### src/rtl/idex_operand_stage.sv
// ID->EX operand stage: registers one decoded instruction per handshake, forwards MEM/WB
// results onto the Alu operands, inserts a single bubble on load-use, holds on backpressure.
module idex_operand_stage #(
  parameter int DW  = 32,
  parameter int RAW = 5
) (
  input  logic           clk,
  input  logic           rst,
  input  logic           flush,
  input  logic           id_valid,
  output logic           id_ready,
  input  logic [RAW-1:0] id_rs_addr,
  input  logic [RAW-1:0] id_rt_addr,
  input  logic [DW-1:0]  id_rs_data,
  input  logic [DW-1:0]  id_rt_data,
  input  logic [DW-1:0]  id_imm,
  input  logic           id_use_imm,
  input  logic [2:0]     id_op,
  input  logic           id_unsig,
  input  logic [RAW-1:0] id_rd_addr,
  input  logic           id_reg_write,
  input  logic           id_mem_read,
  input  logic           ex_ready,
  input  logic           mem_reg_write,
  input  logic [RAW-1:0] mem_rd_addr,
  input  logic [DW-1:0]  mem_result,
  input  logic           wb_reg_write,
  input  logic [RAW-1:0] wb_rd_addr,
  input  logic [DW-1:0]  wb_result,
  output logic           ex_valid,
  output logic [DW-1:0]  alu_a,
  output logic [DW-1:0]  alu_b,
  output logic [2:0]     alu_op,
  output logic           alu_unsig,
  output logic [RAW-1:0] ex_rd_addr,
  output logic           ex_reg_write,
  output logic           ex_mem_read,
  output logic [DW-1:0]  ex_rt_fwd
);

  logic [RAW-1:0] rs_addr_q, rt_addr_q;
  logic [DW-1:0]  rs_val_q, rt_val_q, imm_q;
  logic           use_imm_q;
  logic           hazard, transfer;
  logic [DW-1:0]  rs_fwd, rt_fwd;

  // MEM beats WB; register 0 always keeps its stored value.
  function automatic logic [DW-1:0] fwd(
    input logic [RAW-1:0] addr,
    input logic [DW-1:0]  stored,
    input logic           m_we,
    input logic [RAW-1:0] m_rd,
    input logic [DW-1:0]  m_res,
    input logic           w_we,
    input logic [RAW-1:0] w_rd,
    input logic [DW-1:0]  w_res
  );
    logic [DW-1:0] r;
    r = stored;
    if (addr != '0) begin
      if (m_we && (m_rd == addr))      r = m_res;
      else if (w_we && (w_rd == addr)) r = w_res;
    end
    return r;
  endfunction

  always_comb begin
    hazard = ex_valid & ex_mem_read & (ex_rd_addr != '0) & id_valid &
             ((ex_rd_addr == id_rs_addr) | ((ex_rd_addr == id_rt_addr) & ~id_use_imm));
    id_ready = (~ex_valid | ex_ready) & ~hazard & ~flush;
    transfer = id_valid & id_ready;
  end

  always_comb begin
    rs_fwd = fwd(rs_addr_q, rs_val_q, mem_reg_write, mem_rd_addr, mem_result,
                 wb_reg_write, wb_rd_addr, wb_result);
    rt_fwd = fwd(rt_addr_q, rt_val_q, mem_reg_write, mem_rd_addr, mem_result,
                 wb_reg_write, wb_rd_addr, wb_result);
    alu_a     = rs_fwd;
    alu_b     = use_imm_q ? imm_q : rt_fwd;
    ex_rt_fwd = rt_fwd;
  end

  always_ff @(posedge clk) begin
    if (rst) begin
      ex_valid     <= 1'b0;
      rs_addr_q    <= '0;
      rt_addr_q    <= '0;
      rs_val_q     <= '0;
      rt_val_q     <= '0;
      imm_q        <= '0;
      use_imm_q    <= 1'b0;
      alu_op       <= '0;
      alu_unsig    <= 1'b0;
      ex_rd_addr   <= '0;
      ex_reg_write <= 1'b0;
      ex_mem_read  <= 1'b0;
    end else if (flush) begin
      ex_valid <= 1'b0;
    end else if (transfer) begin
      ex_valid     <= 1'b1;
      rs_addr_q    <= id_rs_addr;
      rt_addr_q    <= id_rt_addr;
      rs_val_q     <= id_rs_data;
      rt_val_q     <= id_rt_data;
      imm_q        <= id_imm;
      use_imm_q    <= id_use_imm;
      alu_op       <= id_op;
      alu_unsig    <= id_unsig;
      ex_rd_addr   <= id_rd_addr;
      ex_reg_write <= id_reg_write;
      ex_mem_read  <= id_mem_read;
    end else if (ex_ready) begin
      ex_valid <= 1'b0;
    end else if (ex_valid) begin
      // Stalled: capture a WB retirement so the value survives after WB moves on.
      if (wb_reg_write && (wb_rd_addr != '0) && (wb_rd_addr == rs_addr_q)) rs_val_q <= wb_result;
      if (wb_reg_write && (wb_rd_addr != '0) && (wb_rd_addr == rt_addr_q)) rt_val_q <= wb_result;
    end
  end

endmodule

### config.mk
export PLATFORM = asap7
export DESIGN_NAME = idex_operand_stage
export DESIGN_NICKNAME = d
export VERILOG_FILES = /design/src/rtl/idex_operand_stage.sv
export SDC_FILE = /design/constraint.sdc
export NUM_CORES = 1
export LEC_CHECK = 0
export ABC_CLOCK_PERIOD_IN_PS = 460
export BUFFER_PORTS_ARGS = -buffer_cell BUFx2_ASAP7_75t_R
export CAP_MARGIN = 10
export CORE_ASPECT_RATIO = 0.6
export CORE_MARGIN = 1.5
export CORE_UTILIZATION = 40
export CORNER = BC
export CTS_CLUSTER_SIZE = 40
export DETAILED_ROUTE_END_ITERATION = 12
export HOLD_SLACK_MARGIN = 8.0
export PLACE_DENSITY = 0.71
export SYNTH_ARGS = -nofsm -noshare
export SYNTH_HDL_FRONTEND = slang
export SYNTH_SLANG_ARGS = --single-unit
### constraint.sdc
# times in ps, capacitances in fF
create_clock -name clk -period 460 [get_ports clk]
set_input_delay 69 -clock clk [delete_from_list [all_inputs] [get_ports clk]]
set_output_delay 69 -clock clk [all_outputs]
set_load 2 [all_outputs]
; After elaboration in Yosys (flattened, before gate mapping)
; Index checks and enable logic that the tools add are counted.
; W data, S select, Z words.
[totals]
ff_bits = 119
elab_cells = 69
output_inout_bits = 109
in_bits = 199
[classes]
n_bitwise = 14
reduce_logical = 19
eq_ne = 7
muxes = 17
[op_table]
columns = operator, count
row1 = $mux W32, 15
row2 = $eq A5 B5 Y1, 6
row3 = $reduce_bool A5 Y1, 4
row4 = $and A1 B1 Y1, 8
row5 = $reduce_and A4 Y1, 2
row6 = $reduce_bool A2 Y1, 4
row7 = $logic_and A1 B1 Y1, 7
row8 = $not A1 Y1, 4
row9 = $mux W1, 2
row10 = $ne A2 B1 Y1 const B, 1
row11 = $or A1 B1 Y1, 2
row12 = $reduce_and A2 Y1, 1
row13 = $reduce_or A2 Y1, 1

; Logic depth before layout (Yosys ltp)
; Gate-level depths: netlist (run 1).
[depth]
depth_word = 10
ltp_mapped = 9
ltp_nobuf = 6

; Least setup slack after synthesis (run 1)
; Ideal clock, no wire load.
[synth_path]
path_type = input to output
start = input port mem_rd_addr[0]
end = output port alu_a[10]
slack_ps = 153.7
path_buffers = 2
arrival_time_ps = 237.3
stages = 8
required_time_ps = 391.0
path_cell_list = XNOR2x2 OR4x1 OR3x1 BUFx2 BUFx2 NAND2x1 OA211x2 AOI21x1
[synth_between]
elab_chain_len = 4
[synth_rtl]
columns = element, line_no
row1 = start: declaration, 25  ; input logic [RAW-1:0] mem_rd_addr,
row2 = $eq A5 B5 Y1, 61  ; if (m_we && (m_rd == addr)) r = m_res;
row3 = $logic_and A1 B1 Y1, 61
row4 = $mux W32, 61
row5 = $mux W32, 60  ; if (addr != '0) begin
row6 = end: declaration, 31  ; output logic [DW-1:0] alu_a,
; Every way passes these cells.

; Final worst setup path (run 1)
[layout_path]
start = register rs_addr_q[4]
end = output port alu_a[26]
[layout_between]
elab_chain_len = 5
elab_cells_between_ends = 8
cone_classes = eq/ne (2) / mux (3) / reduce/logical (3)
[layout_rtl]
columns = element, line_no
row1 = start: declaration, 41  ; logic [RAW-1:0] rs_addr_q, rt_addr_q;
row2 = start signal: assignment, 102  ; rs_addr_q <= id_rs_addr;
row3 = $eq A5 B5 Y1, 62  ; else if (w_we && (w_rd == addr)) r = w_res;
row4 = $logic_and A1 B1 Y1, 62
row5 = $mux W32, 62
row6 = $mux W32, 61
row7 = $mux W32 *, 60
; Mark *: on every way between the ends. The rest lies on a longest branch, timed or not.

==> flow_summary_export.csv, run 1 <==
group,metric,value,unit
clock_network,clockBufferDepth,2,
flow_run,cap_violations,0,
route,drt_first_pass_iters,4,
setup_path,cp_max_fo,18,
timing,fmax,2390,MHz
clock_network,cts_buffers,17,
clock_network,ctsHtreeMaxLevel,4,
setup_path,startpoint_type,"register",
min_path,hold_path_class,"primary input to register",
route,vias_per_cell,8.42,
synthesis,yosys_most_used_dff,"DFFHQNx1",
global_route,grt_max_degree,119,
floorplan,io_pins,308,
clock_network,cts.sinks,119,
clock_network,clkTransAtPathRegs,10,ps
setup_path,cp.required,391,ps
floorplan,die_area,421,sq um
setup_path,cp_data_arrival_time,350,ps
route,drt-initial-drc-count,336,
global_route,grt_overflow,0,
route,wire_per_inst,3.13,um
setup_path,crit_type,"register to primary output",
clock_network,postCtsResizedCells,0,
floorplan,core_area,297,sq um
timing,tightest_slew,262,ps
clock_network,cts_hold_buffers,0,
synthesis,synth_largest_area_cell,"DFFHQNx1",
power_and_ir_drop,power_density,10300,nW/um^2
placement,place_congestion,0.590,
finish,instances_no_fill,1352,
setup_path,cp-end-kind,"primary output",
placement,dpl.cell_count,1320,
synthesis,syn_nets,1199,
power_and_ir_drop,p_leak,0.0942,uW
floorplan,die_w,25.5,um
synthesis,synth_common_cells,"215 x OA211x2, 152 x NAND2x1, 119 x DFFHQNx1, 98 x AO21x1, 88 x BUFx2",
timing,hold_ws,19.3,ps
finish,area_growth,22.1,%
route,wl,4230,um
min_path,holdPathStages,2,
synthesis,synth_top_cell_area_share,0.285,
synthesis,postSynthCellCount,1000,
synthesis,ys_warn_count,1,
timing,worst_slew_margin_rel,0.182,
timing,setup_tns,0,ps
timing,skew,5.84,ps
synthesis,async_flop_share,0,
timing,hold_viol_final,0,
floorplan,die_h,16.5,um
synthesis,synth.avg_cell_area,0.122,sq um
clock_network,cts_tree,"built",
timing,finalCriticalPeriod,419,ps
finish,antennaDiodeCount,0,
synthesis,synth_area,122,sq um
timing,slew_viol_final,0,
floorplan,rows,49,
finish,fillers,1593,
placement,io_buffer_count,307,
clock_network,cts-root-buf,"BUFx8",
finish,drive_gt1_frac,0.520,
power_and_ir_drop,ir_drop,3.82,mV
route,drtAntennaViolNets,0,
global_route,grt_pass1_vias,9958,
floorplan,start_util,0.409,
synthesis,synthTopCellsByArea,"DFFHQNx1 29%, OA211x2 21%, NAND2x1 11%",
placement,hpwl,3110,um
timing,setup_viol,0,
clock_network,clock_latency,60,ps
synthesis,seq_area_frac_synth,0.285,
setup_path,reg2reg_depth,6,
status,status,"completed",
route,post-route-drc-count,0,
synthesis,synth_most_common_cell,"OA211x2",
finish,final_nets,1440,
route,route.vias.total,11387,
global_route,grt_usage,0.118,
timing,rsz0062_at_grt,"no",
global_route,grt_pass1_wl,6040,um
clock_network,cts_setup_buffers,0,
synthesis,ys_seq_elements,119,
timing,fin_crit_sh,0.911,
synthesis,synth.distinct_cells,25,
## metrics by stage
step | utilization | instance area [sq um] | setup slack [ps] | power [uW]
after floorplan | - | 122 | 154 | 762
after global placement | 0.475 | 141 | 87.2 | 888
after detailed placement | 0.475 | 141 | 84.0 | 890
after CTS | 0.500 | 149 | 48.9 | 1530
after global routing | 0.500 | 149 | 35.0 | 1570
final | 0.500 | 149 | 41.1 | 1530
## cells by family after synthesis
kind of cell	synth area share
buf+inv	0.0833
flops	0.285
simple gates	0.176
compound gates	0.416
xor+xnor	0.0396
## where the power goes
group	leakage (uW)	internal (uW)	total, uW	switching [uW]
sequential	0.0194	441	476	34.3
clock	0.00728	443	645	202
combinational	0.0675	210	409	199
## layout by cell type (no fill, tap or decap)
cell / Yosys / routed
AO22x2: 0 / 2
AND4x1: 2 / 2
BUFx8: 0 / 1
OAI21x1: 35 / 35
BUFx2: 88 / 311
BUFx16f: 0 / 16
BUFx12: 0 / 4
AND2x2: 3 / 3
AND5x1: 5 / 5
INVx2: 0 / 1
XNOR2x2: 7 / 7
AO211x2: 2 / 2
BUFx4f: 3 / 2
AOI22x1: 4 / 4
OA211x2: 215 / 215
BUFx24: 0 / 1
AND5x2: 1 / 1
AOI21x1: 68 / 68
OA21x2: 34 / 34
XOR2x2: 23 / 23
NOR2x2: 1 / 1
DFFHQNx2: 0 / 1
AO21x1: 98 / 98
INVx3: 0 / 4
OR4x2: 0 / 1
AO221x1: 1 / 1
NAND2x1: 152 / 152
INVx1: 47 / 46
NOR2x1: 37 / 37
BUFx6f: 0 / 6
DFFHQNx1: 119 / 118
OR3x1: 34 / 33
OR3x2: 0 / 1
BUFx3: 15 / 15
OR4x1: 4 / 3
## registers in the layout, indices dropped and copies added, names as in the netlist
register / flops
ex_mem_read: 1
use_imm_q: 1
imm_q: 32
rs_val_q: 32
alu_op: 3
alu_unsig: 1
ex_valid: 1
rt_addr_q: 5
ex_rd_addr: 5
rs_addr_q: 5
rt_val_q: 32
ex_reg_write: 1
## area by class of cell
| type | instances | area (sq um) | area share |
|---|---|---|---|
| clock buffers | 28 | 7.20 | 0.0485 |
| clock inverters | 4 | 0.292 | 0.00196 |
| inverters | 47 | 2.07 | 0.0139 |
| multi-input cells | 728 | 76.9 | 0.517 |
| flip-flops and latches | 119 | 34.7 | 0.234 |
| well taps | 98 | 2.86 | 0.0192 |
| repair buffers | 328 | 24.6 | 0.165 |
## critical path: stages (launching register included)
cell	delay, ps
DFFHQNx1	50
XNOR2x2	30
OR4x1	23
OR3x2	45
AO21x1	52
BUFx6f	27
AOI21x1	16
BUFx2	19
## worst paths after layout
check	from	end	slack (ps)
hold / removal	rst	ex_valid	19
hold reg to reg	rt_val_q[5]	rt_val_q[5]	57
setup / recovery	rs_addr_q[4]	alu_a[26]	41
setup reg to reg	ex_rd_addr[0]	rt_val_q[11]	105
## routing by layer
metal  track usage  routed length [um]
M2           0.280                1670
M5          0.0475                 305
M3           0.195                1660
M7               0                   0
M4          0.0635                 597
M6               0                   0
Power figures use the tool's default switching activity.
==> run 2: changes to the inputs <==
RECOVER_POWER = 25   (was unset)
==> run 2 against run 1 <==
Compared with the run above: the flow now finishes with violations (capacitance limit); routed wire length unchanged; design area is essentially flat; register-to-register slack got worse by 70 ps; die area stayed put; clock power is essentially flat; clock skew about the same; hold slack hardly changed; critical path depth fell by 1; critical endpoint is now rt_val_q[11]; largest power group unchanged; highest routed layer unchanged.
==> flow_summary_export.csv, run 2 (synthesized netlist as in run 1, its figures left out) <==
group,metric,value,unit
status,status,"finished with violations",
status,violations,"capacitance limit",
clock_network,cts_hold_buffers,0,
timing,finalCriticalPeriod,425,ps
finish,area_growth,22.1,%
finish,drive_gt1_frac,0.518,
finish,final_nets,1440,
power_and_ir_drop,switching_power,435,uW
setup_path,cp_data_arrival_time,473,ps
route,wire_per_inst,3.13,um
timing,setup_viol,0,
timing,slew_viol_final,0,
floorplan,rows,49,
timing,fmax,2350,MHz
timing,worst_slew_margin_rel,0.00868,
floorplan,die_area,421,sq um
setup_path,rrSetupSlack,35,ps
setup_path,cp.required,508,ps
setup_path,cp-end-kind,"register",
route,drt_first_pass_iters,4,
route,vias_per_cell,8.42,
timing,tightest_slew,317,ps
flow_run,cap_violations,1,
timing,skew,5.84,ps
placement,hpwl,3110,um
global_route,grt_pass1_vias,9958,
finish,antennaDiodeCount,0,
timing,hold_viol_final,0,
power_and_ir_drop,power_density,10300,nW/um^2
setup_path,r2r_end,"rt_val_q[11]",
global_route,grt_pass1_wl,6040,um
global_route,grt_overflow,0,
finish,final_cell_mix,"312 x BUFx2, 215 x OA211x2, 152 x NAND2x1",
finish,final-seq-area,34.7,sq um
power_and_ir_drop,combPwrFrac,0.268,
clock_network,cts_setup_buffers,0,
clock_network,cts_tree,"built",
setup_path,crit_type,"register to register",
floorplan,die_h,16.5,um
route,drtAntennaViolNets,0,
finish,multiInputGateArea,76.8,sq um
power_and_ir_drop,p_leak,0.0939,uW
global_route,grt_max_degree,119,
setup_path,cp_max_fo,98,
clock_network,cts.sinks,119,
timing,setup_slack,35.4,ps
placement,pre_cts_ws,84.0,ps
clock_network,clkTransAtPathRegs,9,ps
power_and_ir_drop,clkPwrFrac,0.421,
clock_network,cts-root-buf,"BUFx8",
finish,reg_top3,"imm_q x32, rs_val_q x32, rt_val_q x32",
setup_path,startpoint_type,"register",
timing,rsz0062_at_grt,"no",
route,wl,4230,um
power_and_ir_drop,swShare,0.284,
clock_network,clock_latency,60,ps
setup_path,cp-endpoint,"rt_val_q[11]",
timing,setup_tns,0,ps
route,route.vias.total,11380,
clock_network,clockBufferDepth,2,
route,post-route-drc-count,0,
finish,fillers,1595,
setup_path,reg2reg_depth,6,
power_and_ir_drop,ir_drop,3.82,mV
floorplan,core_area,297,sq um
global_route,grt_usage,0.118,
placement,io_buffer_count,307,
floorplan,io_pins,308,
clock_network,ctsHtreeMaxLevel,4,
timing,fin_crit_sh,0.923,
power_and_ir_drop,share_seq_of_total_power,0.311,
setup_path,startpoint,"ex_rd_addr[0]",
finish,final_common_cell,"BUFx2",
floorplan,die_w,25.5,um
clock_network,cts_buffers,17,
route,drt-initial-drc-count,340,
floorplan,start_util,0.409,
clock_network,postCtsResizedCells,0,
power_and_ir_drop,p_int,1100,uW
min_path,hold_path_class,"primary input to register",
placement,place_congestion,0.590,
setup_path,reg2reg_from,"ex_rd_addr[0]",
==> run 2: cell types whose count changed in the layout (fill, tap and decap cells not counted) <==
| cell | delta |
|---|---|
| BUFx2 | +1 |
| BUFx6f | -1 |
| OR4x1 | +1 |
| AO22x1 | +1 |
| AO22x2 | -1 |
| OR4x2 | -1 |
==> run 2: routing by layer <==
metal | up-vias | routed length, um | track usage
M1 | 4088 | - | -
M2 | 6110 | 1670 | 0.280
M3 | 952 | 1660 | 0.195
M4 | 230 | 597 | 0.0635
M5 | 0 | 305 | 0.0475
M6 | 0 | 0 | 0
M7 | - | 0 | 0
==> run 2: through the flow <==
stage | util | hold WS, ps | cell area, sq um | power, uW | std cells
after floorplan | - | 55.4 | 122 | 762 | 1000
after global placement | 0.475 | 56.2 | 141 | 888 | 1320
after detailed placement | 0.475 | 56.4 | 141 | 890 | 1320
after CTS | 0.500 | 16.3 | 149 | 1530 | 1352
after global routing | 0.500 | 16.7 | 148 | 1570 | 1352
final | 0.500 | 19.3 | 148 | 1530 | 1352
==> run 2: area by class of cell <==
cell class              instances  share of cell area
inverters                      47              0.0139
flip-flops and latches        119               0.234
well taps                      98              0.0192
repair buffers                328               0.165
clock buffers                  28              0.0485
clock inverters                 4             0.00196
multi-input cells             728               0.518
==> run 2: power by group through the flow <==
stage / Combinational, uW / Clock [uW] / Sequential, uW
2_1_floorplan: 283 / 0 / 479
3_3_place_gp: 403 / 0 / 485
3_5_place_dp: 406 / 0 / 484
4_1_cts: 407 / 650 / 475
5_1_grt: 427 / 666 / 477
6_report: 411 / 645 / 476
==> run 2: how the worst min path moves through the flow <==
stage / to / slack, ps / from / depth (start not counted)
finish: ex_valid / 19 / rst / 2
global route: ex_valid / 17 / rst / 2
CTS: ex_valid / 16 / rst / 2
detailed placement: rt_val_q[5] / 56 / rt_val_q[5] / 2
global placement: alu_op[0] / 56 / alu_op[0] / 2
floorplan: rt_val_q[0] / 55 / rt_val_q[0] / 2
==> run 2: critical path, cell delays in order, from the launching register on <==
cell,delay (ps)
DFFHQNx1,52
AND5x1,27
OR4x1,98
OAI21x1,33
BUFx3,57
AO21x1,31
OA211x2,19
==> run 3: changes to the inputs <==
CORE_UTILIZATION = 32   (was 40)
PLACE_DENSITY = 0.61   (was 0.71)
==> run 3 against run 2 <==
Compared with the run above: the flow now finishes without violations; final cell count is 3.0% higher; hold slack better by 1.2 ps; critical path depth is 1 higher.
==> flow_summary_export.csv, run 3 (synthesized netlist as in run 1, its figures left out) <==
group,metric,value,unit
setup_path,cp_max_fo,64,
clock_network,clkTransAtPathRegs,10,ps
route,wl,4370,um
route,post-route-drc-count,0,
finish,area_growth,22.8,%
clock_network,cts_setup_buffers,0,
timing,worst_slew_margin_rel,0.304,
setup_path,startpoint_type,"register",
finish,final_common_cell,"BUFx2",
finish,final_cell_mix,"312 x BUFx2, 215 x OA211x2, 152 x NAND2x1",
clock_network,cts.sinks,119,
timing,slew_viol_final,0,
timing,setup_tns,0,ps
placement,place_congestion,0.591,
power_and_ir_drop,power_density,10100,nW/um^2
min_path,hold_path_class,"primary input to register",
floorplan,die_w,28.2,um
global_route,grt_overflow,0,
timing,finalCriticalPeriod,424,ps
timing,hold_viol_final,0,
route,vias_per_cell,8.14,
setup_path,cp_data_arrival_time,355,ps
timing,rsz0062_at_grt,"no",
power_and_ir_drop,p_leak,0.0933,uW
setup_path,cp-end-kind,"primary output",
finish,drive_gt1_frac,0.519,
clock_network,cts_tree,"built",
route,route.vias.total,11326,
timing,tightest_slew,223,ps
finish,fillers,1863,
timing,fmax,2360,MHz
floorplan,start_util,0.326,
global_route,grt_max_degree,77,
finish,antennaDiodeCount,0,
finish,reg_top3,"imm_q x32, rs_val_q x32, rt_val_q x32",
timing,skew,7.39,ps
floorplan,die_h,18.1,um
global_route,grt_pass1_wl,6210,um
flow_run,cap_violations,0,
clock_network,postCtsResizedCells,0,
setup_path,cp.required,391,ps
global_route,grt_usage,0.101,
clock_network,cts-root-buf,"BUFx8",
route,drt-initial-drc-count,313,
placement,dpl.cell_count,1361,
placement,hpwl,3330,um
placement,io_buffer_count,307,
global_route,grt_pass1_vias,9960,
status,status,"completed",
setup_path,crit_type,"register to primary output",
route,drtAntennaViolNets,0,
clock_network,cts_buffers,17,
route,drt_first_pass_iters,4,
clock_network,ctsHtreeMaxLevel,4,
route,wire_per_inst,3.14,um
floorplan,io_pins,308,
finish,instances_no_fill,1392,
clock_network,cts_hold_buffers,0,
timing,setup_viol,0,
floorplan,rows,55,
floorplan,die_area,510,sq um
timing,fin_crit_sh,0.921,
clock_network,clock_latency,62,ps
clock_network,clockBufferDepth,2,
finish,final_nets,1441,
floorplan,core_area,373,sq um
power_and_ir_drop,ir_drop,3.89,mV
==> run 3: layout make-up <==
type	count	area (sq um)	share of cell area
repair buffers	329	24.4	0.164
flip-flops and latches	119	34.7	0.232
clock buffers	27	6.94	0.0465
inverters	47	2.07	0.0139
clock inverters	4	0.321	0.00215
multi-input cells	728	76.9	0.515
well taps	138	4.02	0.0269
==> run 3: worst max-delay path: stages (launching register included) <==
cell and delay [ps]:
DFFHQNx1 50, XNOR2x2 30, OR4x1 22, OR3x2 29, BUFx3 43, OA211x2 53, AOI21x1 10, BUFx2 19
==> run 3: metrics by stage <==
step | hold WS, ps | total power, uW | setup slack (ps) | instance area [sq um] | utilization
2_1_floorplan | 55.4 | 762 | 154 | 122 | -
3_3_place_gp | 56.3 | 890 | 80.2 | 142 | 0.381
3_5_place_dp | 56.3 | 890 | 78.2 | 142 | 0.381
4_1_cts | 15.3 | 1520 | 47.2 | 149 | 0.401
5_1_grt | 17.5 | 1550 | 30.5 | 149 | 0.401
6_report | 20.5 | 1510 | 36.4 | 149 | 0.401
==> run 3: final timing paths <==
kind	from	endpoint	slack, ps	cells past startpoint
worst max register to register	ex_rd_addr[1]	imm_q[26]	81	7
worst max-delay path	rs_addr_q[4]	alu_a[7]	36	7
worst min register to register	rt_val_q[17]	rt_val_q[17]	57	2
worst min-delay path	rst	ex_valid	21	2
==> run 3: metal layers <==
metal  wire (um)  global-route usage
M4           542              0.0463
M5           386              0.0534
M3          1620               0.152
M7             0                   0
M2          1820               0.250
M6             0                   0
==> run 3: report_power, final <==
group / switching (uW) / internal [uW] / leakage, uW / total (uW)
clock: 201 / 425 / 0.00703 / 626
sequential: 36.0 / 441 / 0.0194 / 477
combinational: 196 / 210 / 0.0669 / 406
